<file path="config.mk">
export PLATFORM = asap7
export DESIGN_NAME = tune_word_gen_flat
export DESIGN_NICKNAME = d
export VERILOG_FILES = /design/src/rtl/tune_word_gen_if.sv /design/src/rtl/tune_word_gen.sv /design/src/flat_wrapper.sv
export SDC_FILE = /design/constraint.sdc
export NUM_CORES = 1
export LEC_CHECK = 0
export ABC_AREA = 1
export ABC_CLOCK_PERIOD_IN_PS = 220
export BUFFER_PORTS_ARGS = -buffer_cell BUFx2_ASAP7_75t_R
export CAP_MARGIN = 10
export CORE_MARGIN = 1
export CORE_UTILIZATION = 39
export CORNER = BC
export CTS_BUF_LIST = BUFx2_ASAP7_75t_R BUFx4_ASAP7_75t_R BUFx8_ASAP7_75t_R
export DETAILED_ROUTE_END_ITERATION = 8
export PLACE_DENSITY = 0.64
export SLEW_MARGIN = 25
export SYNTH_ARGS = -nofsm -noshare
export SYNTH_HDL_FRONTEND = slang
export SYNTH_SLANG_ARGS = --single-unit
</file>
<file path="constraint.sdc">
# times in ps, capacitances in fF
create_clock -name clk -period 220 [get_ports clk]
set_input_delay 66 -clock clk [delete_from_list [all_inputs] [get_ports clk]]
set_output_delay 66 -clock clk [all_outputs]
set_load 1 [all_outputs]
</file>
<file path="src/rtl/tune_word_gen_if.sv">
// Tuning-word output bundle from tune_word_gen to the DDS phase accumulator.
interface tune_word_gen_if #(
    parameter int TUNE_W = 28
);
    logic [TUNE_W-1:0] tuner;
    logic [15:0]       dec_val;
    logic              tune_valid;
    logic              busy;

    modport master (
        output tuner,
        output dec_val,
        output tune_valid,
        output busy
    );

    modport slave (
        input tuner,
        input dec_val,
        input tune_valid,
        input busy
    );
endinterface

</file>
<file path="src/rtl/tune_word_gen.sv">
// Debounced key capture of the switch value and shift-add tuning-word multiply.
module tune_word_gen #(
    parameter int SW_W            = 10,
    parameter int TUNE_W          = 28,
    parameter int BASE_TUNE       = 26844,
    parameter int DEBOUNCE_CYCLES = 500000
) (
    input  logic              clk,
    input  logic              clr,
    input  logic [SW_W-1:0]   sw,
    input  logic              set,
    tune_word_gen_if.master   tw
);
    localparam int DB_W  = $clog2(DEBOUNCE_CYCLES + 1);
    localparam int CNT_W = $clog2(SW_W + 1);

    typedef enum logic [1:0] {
        IDLE,
        MUL,
        DONE
    } state_t;

    state_t              state;
    logic                s1;
    logic                s2;
    logic                level;
    logic                press;
    logic [DB_W-1:0]     db_cnt;
    logic [SW_W-1:0]     mplier;
    logic [TUNE_W-1:0]   mcand;
    logic [TUNE_W-1:0]   acc;
    logic [CNT_W-1:0]    cnt;

    // Level only flips after DEBOUNCE_CYCLES consecutive disagreeing samples.
    always_ff @(posedge clk) begin
        if (clr) begin
            s1     <= 1'b1;
            s2     <= 1'b1;
            level  <= 1'b1;
            db_cnt <= '0;
            press  <= 1'b0;
        end else begin
            s1    <= set;
            s2    <= s1;
            press <= 1'b0;
            if (s2 != level) begin
                if (db_cnt == DB_W'(DEBOUNCE_CYCLES - 1)) begin
                    level  <= s2;
                    db_cnt <= '0;
                    press  <= ~s2;
                end else begin
                    db_cnt <= db_cnt + 1'b1;
                end
            end else begin
                db_cnt <= '0;
            end
        end
    end

    always_ff @(posedge clk) begin
        if (clr) begin
            state         <= IDLE;
            mplier        <= '0;
            mcand         <= '0;
            acc           <= '0;
            cnt           <= '0;
            tw.tuner      <= '0;
            tw.dec_val    <= '0;
            tw.tune_valid <= 1'b0;
            tw.busy       <= 1'b0;
        end else begin
            tw.tune_valid <= 1'b0;
            unique case (state)
                IDLE: begin
                    if (press) begin
                        tw.dec_val <= 16'(sw);
                        mplier     <= sw;
                        mcand      <= TUNE_W'(BASE_TUNE);
                        acc        <= '0;
                        cnt        <= '0;
                        tw.busy    <= 1'b1;
                        state      <= MUL;
                    end
                end
                MUL: begin
                    if (mplier[0]) begin
                        acc <= acc + mcand;
                    end
                    mcand  <= mcand << 1;
                    mplier <= mplier >> 1;
                    cnt    <= cnt + 1'b1;
                    if (cnt == CNT_W'(SW_W - 1)) begin
                        state <= DONE;
                    end
                end
                DONE: begin
                    tw.tuner      <= acc;
                    tw.tune_valid <= 1'b1;
                    tw.busy       <= 1'b0;
                    state         <= IDLE;
                end
                default: begin
                    state   <= IDLE;
                    tw.busy <= 1'b0;
                end
            endcase
        end
    end
endmodule
</file>
<file path="src/flat_wrapper.sv">
// flat-port wrapper written by rule: the top's interface ports become plain ports
module tune_word_gen_flat 
#(
    parameter int SW_W            = 10,
    parameter int TUNE_W          = 28,
    parameter int BASE_TUNE       = 26844,
    parameter int DEBOUNCE_CYCLES = 500000
)
  (clk, clr, sw, set, tw_tuner, tw_dec_val, tw_tune_valid, tw_busy);
  tune_word_gen_if #(.TUNE_W(TUNE_W)) tw_i ();
  input  logic clk;
  input  logic clr;
  input  logic [SW_W-1:0] sw;
  input  logic set;
  output wire logic [$bits(tw_i.tuner)-1:0] tw_tuner;
  output wire logic [$bits(tw_i.dec_val)-1:0] tw_dec_val;
  output wire logic [$bits(tw_i.tune_valid)-1:0] tw_tune_valid;
  output wire logic [$bits(tw_i.busy)-1:0] tw_busy;
  assign tw_tuner = tw_i.tuner;
  assign tw_dec_val = tw_i.dec_val;
  assign tw_tune_valid = tw_i.tune_valid;
  assign tw_busy = tw_i.busy;
  tune_word_gen #(.SW_W(SW_W), .TUNE_W(TUNE_W), .BASE_TUNE(BASE_TUNE), .DEBOUNCE_CYCLES(DEBOUNCE_CYCLES)) u_core (.clk(clk), .clr(clr), .sw(sw), .set(set), .tw(tw_i));
endmodule
</file>
==> flow_summary.toml, run 1 <==
[sta]
layout_min_cycle_time_ps = 208
fmax_mhz = 4800
fin_tns_setup_ps = 0
rsz0062_at_grt = "no"
worstMarginPinSlew_ps = 72.7
fin_crit_sh_pct = 94.6
maxSlewHeadroom_pct = 77.3
slew_violations = 0
hold_viol = 0
skew_ps = 6.28
setup_viol = 0

[synth]
ys_types = 38
async_reset_ff_share_pct = 0
netlist_instances = 910
synth.area.top_cells = "DFFHQNx1, NAND2x1, INVx1"
ys.flop_type = "DFFHQNx1"
synth_most_common_cell = "INVx1"
synth_top_area_share_pct = 33.8
yosysSeqAreaShare_pct = 33.8
synth_commonest_cells = "INVx1, DFFHQNx1, NAND2x1, NOR2x1, OAI21x1"
syn_area_per_cell_um2 = 0.122
yosysWarnings = 1
synth_area_um2 = 111
ys_seq_elements = 129
synth_top_area_cell = "DFFHQNx1"

[route]
drt_wl_total_um = 2040
wl_per_cell_um = 1.82
drt_iter0_markers = 153
via_count = 7428
ant_nets = 0
drc = 0
viasPerCell = 6.62
drt-pass1-iter-count = 4

[die]
coreArea_um2 = 282
die-area_um2 = 357
die_h_um = 18.9
floorplan.rows = 62
io_pins = 59
die_w_um = 18.9
start_util_pct = 39.5

[critical_path]
critPathArrivalTime_ps = 257
cp-start-kind = "register"
worstPathRequired_ps = 269
slowest_stage = "DFFHQNx1"
crit_type = "reg2reg"
endpoint_kind = "register"
worstPathCellList = "XOR2x2 > INVx1 > NOR2x1 > AO21x1 > AOI21x1 > NOR2x2 > OAI21x1 > NAND2x1 > OAI21x1"
max_stage_delay_ps = 51
crit_top_cell = "OAI21x1"
regToRegStartpoint = "u_core.acc[5]"
reg2regPathDepth = 9
r2r_setup_slack_ps = 12
reg2reg_to = "u_core.acc[26]"
cp_max_fo = 5

[clock_tree]
clk_pin_slew_ps = 14
cts-hold-fix-buffers = 0
cts-root-buf = "BUFx4"
postCtsSetupBuffers = 0
cts_buffers = 17
cts_buffer_depth = 2
clock_sinks = 129
cts_resized = 0
htree_levels = 4
cts_tree = "done"
clk_latency_ps = 62

[pwr]
p_clk_share_pct = 46.6
swShare_pct = 25.1
pwr-share-comb_pct = 1.9
seq_power_share_pct = 51.5
switching_power_mw = 0.432
ir_drop_mv = 4.06
p_leak_nw = 82.8
p_int_mw = 1.29
power.density_nw_per_um2 = 13800

[worst_hold_path]
min_path_type = "in2reg"
holdPathStages = 2
worstHoldStart = "set"
min_to = "u_core.s1"

[grt]
grt_pass1_wl_um = 3350
grt.overflow.total = 0
grt_pass1_vias = 7006
grt_start_max_net_pins = 45
grt_usage_pct = 7.17

[finish]
utilization_pct = 44.0
nets = 1000
synthToLayoutAreaGrowth_pct = 11.3
final_area_um2 = 124
drive_gt1_share_pct = 30.8
fin_cells = 1122
num_antenna_cells = 0

[place]
dp.cells = 1091
gp_congestion = 0.579
port_buffers = 50
placed_cell_area_um2 = 119
hpwl_um = 1590

[outcome]
outcome = "finished, final reports clean"

[flow_run]
cap_violations = 0
==> cell usage in the layout (no fill, tap or decap), drive strengths merged <==
master / netlist / final
AND3: 28 / 28
AOI211: 1 / 1
BUF: 54 / 122
OAI22: 13 / 13
FA: 1 / 1
AND2: 29 / 29
OR2: 4 / 4
AOI22: 1 / 1
NAND2: 112 / 112
AO22: 3 / 3
OR5: 1 / 1
NOR3: 5 / 5
CKINVDC: 0 / 3
DFFHQN: 129 / 129
AO21: 20 / 20
AND4: 5 / 5
XNOR2: 18 / 18
INV: 167 / 177
OAI21: 58 / 58
TIELO: 1 / 8
XOR2: 19 / 19
AOI21: 41 / 41
OR4: 12 / 12
MAJ: 4 / 4
OA211: 29 / 29
OA21: 30 / 30
NOR2: 81 / 81
AOI221: 7 / 7
NAND3: 4 / 4
AO32: 33 / 33
==> cell type report <==
| type | count | area, um^2 |
|---|---|---|
| Clock inverter | 13 | 1.90 |
| Clock buffer | 18 | 2.97 |
| Tie cell | 8 | 0.350 |
| Fill cell | 1483 | 158 |
| Sequential cell | 129 | 37.6 |
| Timing Repair Buffer | 104 | 8.54 |
| Inverter | 167 | 7.51 |
| Tap cell | 124 | 3.62 |
| Multi-Input combinational cell | 559 | 61.5 |
==> through the flow <==
step / setup slack (ps) / total power, mW / hold WS [ps]
after floorplan: 16.5 / 0.942 / 30.4
after global placement: 10.2 / 0.947 / 30.6
after detailed placement: 9.40 / 0.947 / 31.0
after CTS: 9.29 / 1.73 / 16.3
after global routing: 0.362 / 1.75 / 15.0
final: 11.8 / 1.72 / 19.8
==> worst max-delay path by stage <==
stage	cells past startpoint	start	slack [ps]	to
finish	9	u_core.acc[5]	12	u_core.acc[26]
global route	9	u_core.acc[5]	0.4	u_core.acc[26]
CTS	8	u_core.acc[5]	9	u_core.acc[18]
detailed placement	10	u_core.db_cnt[0]	9	u_core.db_cnt[17]
global placement	10	u_core.acc[10]	10	u_core.acc[22]
floorplan	10	u_core.acc[2]	16	u_core.acc[20]
==> power by group through the flow <==
stage | sequential, mW | clock, mW | combinational [mW]
floorplan | 0.914 | 0 | 0.0272
global placement | 0.914 | 0 | 0.0321
detailed placement | 0.914 | 0 | 0.0322
CTS | 0.885 | 0.810 | 0.0322
global route | 0.884 | 0.835 | 0.0339
finish | 0.885 | 0.801 | 0.0321
==> state kept, by name (all words and copies together), names as in the netlist, 2 cells and up <==
signal and flops:
u_core.tw.dec_val 10, u_core.tw.tuner 26, u_core.db_cnt 19, u_core.cnt 4
u_core.mcand 26, u_core.state 2, u_core.acc 26, u_core.mplier 10
==> kinds of logic after synthesis <==
kind of cell    after synthesis  share of synthesized area, %
simple gates                281                          24.4
compound gates              236                          24.8
buf+inv                     221                          11.0
flops                       129                          33.8
xor+xnor                     37                          5.34
fa+ha+maj                     5                         0.654
other cells                   1                        0.0392
==> per-layer routing <==
| layer | wire length, um | part of all wire (%) | track usage [%] |
|---|---|---|---|
| M3 | 1020 | 50 | 14.5 |
| M7 | 0 | 0 | 0 |
| M6 | 0 | 0 | 0 |
| M4 | 141 | 6.9 | 1.79 |
| M5 | 44 | 2.2 | 2.03 |
| M2 | 835 | 41 | 16.5 |
==> critical path: cells and delay by family, from the launching register on <==
kind                      cells  cell delay (ps)
AOI/OAI and AO/OA             4               66
xor gates and xnor gates      1               31
buffers and inverters         1               12
DFF                           1               51
and+or+nand+nor               3               37
No activity file was read; power rests on OpenSTA's default activity.
==> run 2, diff against run 1 <==
Settings changed: PLACE_DENSITY 0.64 to not set, PLACE_DENSITY_LB_ADDON set to 0.12.
==> run 2 against run 1 <==
Against the previous run: die area did not move; critical endpoint is now u_core.acc[18]; highest routed layer unchanged; cell area rose by 0.46%; largest cell class unchanged; combinational power rose by 6.2%; utilization rose by 0.20 points; maximum frequency rose by 0.16%; largest power group unchanged.
==> flow_summary.toml, run 2 (same netlist as run 1, synthesis figures left out) <==
[grt]
grt_pass1_wl_um = 3460
grt_start_max_net_pins = 42
grt_usage_pct = 7.45
grt_pass1_vias = 7048
grt.overflow.total = 0

[critical_path]
slowest_stage = "DFFHQNx1"
regToRegStartpoint = "u_core.acc[7]"
worstPathCellList = "INVx1 > NAND2x1 > OAI21x1 > AOI21x1 > INVx2 > AOI21x1 > OAI21x1 > AND2x2 > OAI22x1"
critPathArrivalTime_ps = 252
cp_max_fo = 4
reg2regPathDepth = 9
r2r_setup_slack_ps = 12
endpoint_kind = "register"
critPathLaunch = "u_core.acc[7]"
worstPathRequired_ps = 264
max_stage_delay_ps = 52
cp-start-kind = "register"
crit_type = "reg2reg"

[route]
drt_wl_total_um = 2170
wl_m2_um = 1010
wl_m4_um = 90
drt_iter0_markers = 144
wl_per_cell_um = 1.92
via_count = 7471
wl_m3_um = 1020
drc = 0
drt-pass1-iter-count = 4
viasPerCell = 6.62
ant_nets = 0

[clock_tree]
htree_levels = 4
cts_buffers = 17
clock_sinks = 129
cts_buffer_depth = 2
cts-hold-fix-buffers = 0
clk_pin_slew_ps = 14
cts_resized = 0
cts-root-buf = "BUFx4"
clk_latency_ps = 60
postCtsSetupBuffers = 0
cts_tree = "done"

[sta]
skew_ps = 5.19
layout_min_cycle_time_ps = 208
hold_viol = 0
maxSlewHeadroom_pct = 78.8
setup_viol = 0
fin_crit_sh_pct = 94.5
fin_ws_ps = 12.1
fmax_mhz = 4810
rsz0062_at_grt = "no"
worstMarginPinSlew_ps = 67.7
fin_tns_setup_ps = 0
slew_violations = 0

[pwr]
p_leak_nw = 83.7
finalPower_mw = 1.75
power.density_nw_per_um2 = 14000
ir_drop_mv = 4.19

[worst_hold_path]
min_path_type = "in2reg"
worstHoldStart = "set"
holdPathStages = 2

[finish]
nets = 1005
top_regs = "u_core.acc x26, u_core.mcand x26, u_core.tw.tuner x26"
drive_gt1_share_pct = 31.2
synthToLayoutAreaGrowth_pct = 11.8
fin_cells = 1128
layout_commonest_cell = "INVx1"
mostFrequentLayoutCells = "INVx1, DFFHQNx1, NAND2x1"
utilization_pct = 44.2
num_antenna_cells = 0

[die]
coreArea_um2 = 282
start_util_pct = 39.5
die_w_um = 18.9
die_h_um = 18.9
io_pins = 59
floorplan.rows = 62
die-area_um2 = 357

[flow_run]
cap_violations = 0

[place]
hpwl_um = 1680
pre_cts_slack_ps = 8.82
port_buffers = 50
dp.cells = 1096
gp_congestion = 0.572

[outcome]
outcome = "finished, final reports clean"
-- run 2: cell types whose count changed in the layout (fill, tap and decap cells not counted), sizes merged --
cell,before,now
BUF,122,129
CKINVDC,3,2
-- run 2: where the power goes --
group / switching (mW) / internal [mW]
Combinational: 0.0213 / 0.0128
Sequential: 0.000630 / 0.884
Clock: 0.417 / 0.416
-- run 2: stage by stage --
step	hold slack, ps	cell area [um^2]
floorplan	30.4	112
global placement	31.0	120
detailed placement	30.7	120
CTS	16.8	125
global route	16.4	125
finish	19.6	125
-- run 2: final cells by class --
cell class / count / area, um^2
fillers: 1486 / 157
multi-input cells: 559 / 61.5
flip-flops and latches: 129 / 37.6
repair buffers: 109 / 9.10
inverters: 167 / 7.51
well taps: 124 / 3.62
clock buffers: 20 / 3.22
clock inverters: 12 / 1.66
tie cells: 8 / 0.350
-- run 2: routing by layer --
layer / vias to the layer above / share of wire (%) / global-route usage, %
M3: 217 / 47 / 14.5
M4: 45 / 4.2 / 1.80
M2: 4100 / 47 / 18.3
M1: 3109 / - / -
M7: - / 0 / 0
M5: 0 / 1.8 / 1.69
M6: 0 / 0 / 0
-- run 2: worst paths after layout --
kind / end
max: u_core.acc[18]
min: u_core.s1
max reg2reg: u_core.acc[18]
min reg2reg: u_core.s2
-- run 2: critical path, delay by kind of cell (launching register included) --
| kind | cells | cell delay, ps |
|---|---|---|
| AND/OR/NAND/NOR | 2 | 39 |
| flip-flops | 1 | 52 |
| AO/OA/AOI/OAI | 5 | 77 |
| buffers and inverters | 2 | 23 |
==> run 3, diff against run 2 <==
Settings changed: CORE_MARGIN 1 to 1.2, CORE_UTILIZATION 39 to 60.
==> run 3 against run 2 <==
Against the previous run: cell count shrank 3.0%; critical path type unchanged; largest cell class unchanged; combinational power is 5% lower; via count grew 0.82%.
==> flow_summary.toml, run 3 (same netlist as run 1, synthesis figures left out) <==
[sta]
hold_viol = 0
fmax_mhz = 4720
fin_tns_setup_ps = 0
slew_violations = 0
maxSlewHeadroom_pct = 79.3
fin_crit_sh_pct = 96.4
skew_ps = 6.16
rsz0062_at_grt = "no"
worstMarginPinSlew_ps = 66.4
layout_min_cycle_time_ps = 212
setup_viol = 0

[critical_path]
cp.depth = 9
worstPathRequired_ps = 269
crit_type = "reg2reg"
critPathArrivalTime_ps = 261
path_buf_inv = 1
regToRegStartpoint = "u_core.mcand[6]"
slowest_stage = "DFFHQNx1"
reg2regPathDepth = 9
cp_max_fo = 5
cp-start-kind = "register"
max_stage_delay_ps = 52
worstPathCellList = "XOR2x2 > NAND2x1 > INVx1 > AOI21x1 > NOR2x2 > OAI21x1 > NAND2x1 > AND2x2 > OAI21x1"
endpoint_kind = "register"
path_delay_family = "simple AND/OR/NAND/NOR gates"
critPathLaunch = "u_core.mcand[6]"

[die]
die_w_um = 16.0
io_pins = 59
die_h_um = 16.0
floorplan.rows = 49
coreArea_um2 = 179
start_util_pct = 62.2
die-area_um2 = 257

[worst_hold_path]
min_path_type = "in2reg"
holdPathStages = 2
worstHoldStart = "set"

[pwr]
seq_power_share_pct = 52.6
ir_drop_mv = 6.53
p_int_mw = 1.29
power.density_nw_per_um2 = 13700
p_leak_nw = 82.4
p_clk_share_pct = 45.5
finalPower_mw = 1.68
pwr-share-comb_pct = 1.9
switching_power_mw = 0.397
swShare_pct = 23.5

[finish]
layout_commonest_cell = "INVx1"
final_area_um2 = 123
nets = 997
top_regs = "u_core.acc x26, u_core.mcand x26, u_core.tw.tuner x26"
num_antenna_cells = 0
utilization_pct = 68.3
mostFrequentLayoutCells = "INVx1, DFFHQNx1, NAND2x1"
synthToLayoutAreaGrowth_pct = 9.97
drive_gt1_share_pct = 30.6

[grt]
grt_pass1_wl_um = 3380
grt_start_max_net_pins = 51
grt_busiest_layer = "M2"
grt.overflow.total = 0
grt_use_m3_pct = 21.0
grt_usage_pct = 9.79
grt_pass1_vias = 7336
grtUsagem4_pct = 2.47
grt.m2_usage_pct = 21.5

[place]
port_buffers = 50
hpwl_um = 1570
placed_cell_area_um2 = 118
gp_congestion = 0.563

[route]
drc = 0
wl_m3_um = 1050
drt_iter0_markers = 122
drt_wl_total_um = 2030
wl_per_cell_um = 1.85
via_count = 7532
wl_m2_um = 785
drt-pass1-iter-count = 4
ant_nets = 0
viasPerCell = 6.88
wl_m4_um = 148

[clock_tree]
cts-hold-fix-buffers = 0
cts_buffers = 17
clock_sinks = 129
cts-root-buf = "BUFx4"
htree_levels = 4
cts_buffer_depth = 2
cts_tree = "done"
clk_latency_ps = 60
clk_pin_slew_ps = 13

[outcome]
outcome = "finished, final reports clean"

[flow_run]
cap_violations = 0
[run 3: power by group through the flow]
| stage | Combinational, mW | Clock [mW] | Sequential, mW |
|---|---|---|---|
| detailed placement | 0.0319 | 0 | 0.914 |
| floorplan | 0.0272 | 0 | 0.914 |
| finish | 0.0323 | 0.766 | 0.886 |
| global route | 0.0341 | 0.806 | 0.885 |
| global placement | 0.0317 | 0 | 0.914 |
| CTS | 0.0319 | 0.776 | 0.886 |
[run 3: per-layer routing]
layer	part of all wire (%)	vias to the layer above
M7	0	-
M6	0	0
M5	1.8	0
M4	7.3	49
M3	52	318
M2	39	4072
M1	-	3093
[run 3: timing repair]
action                     4_1_cts  5_1_grt
setup buffers                    0        1
setup endpoints to repair        0        2
gates resized for setup          0        0
[run 3: worst paths after layout]
path	end	slack, ps
setup / recovery	u_core.acc[23]	8
hold / removal	u_core.s1	21
setup reg to reg	u_core.acc[23]	8
hold reg to reg	u_core.s2	31
[run 3: cell type report]
cell class / instances / area (um^2)
Clock buffer: 20 / 3.12
Clock inverter: 12 / 1.24
Tap cell: 98 / 2.86
Multi-Input combinational cell: 559 / 61.5
Fill cell: 965 / 56.8
Sequential cell: 129 / 37.6
Tie cell: 8 / 0.350
Inverter: 167 / 7.51
Timing Repair Buffer: 101 / 8.34
[run 3: metrics by stage]
stage | hold WS (ps) | instances | setup slack (ps)
after floorplan | 30.4 | 917 | 16.5
after global placement | 30.7 | 1061 | 8.84
after detailed placement | 31.2 | 1061 | 6.97
after CTS | 18.8 | 1093 | 9.12
after global routing | 17.6 | 1094 | 0.421
final | 21.4 | 1094 | 7.99
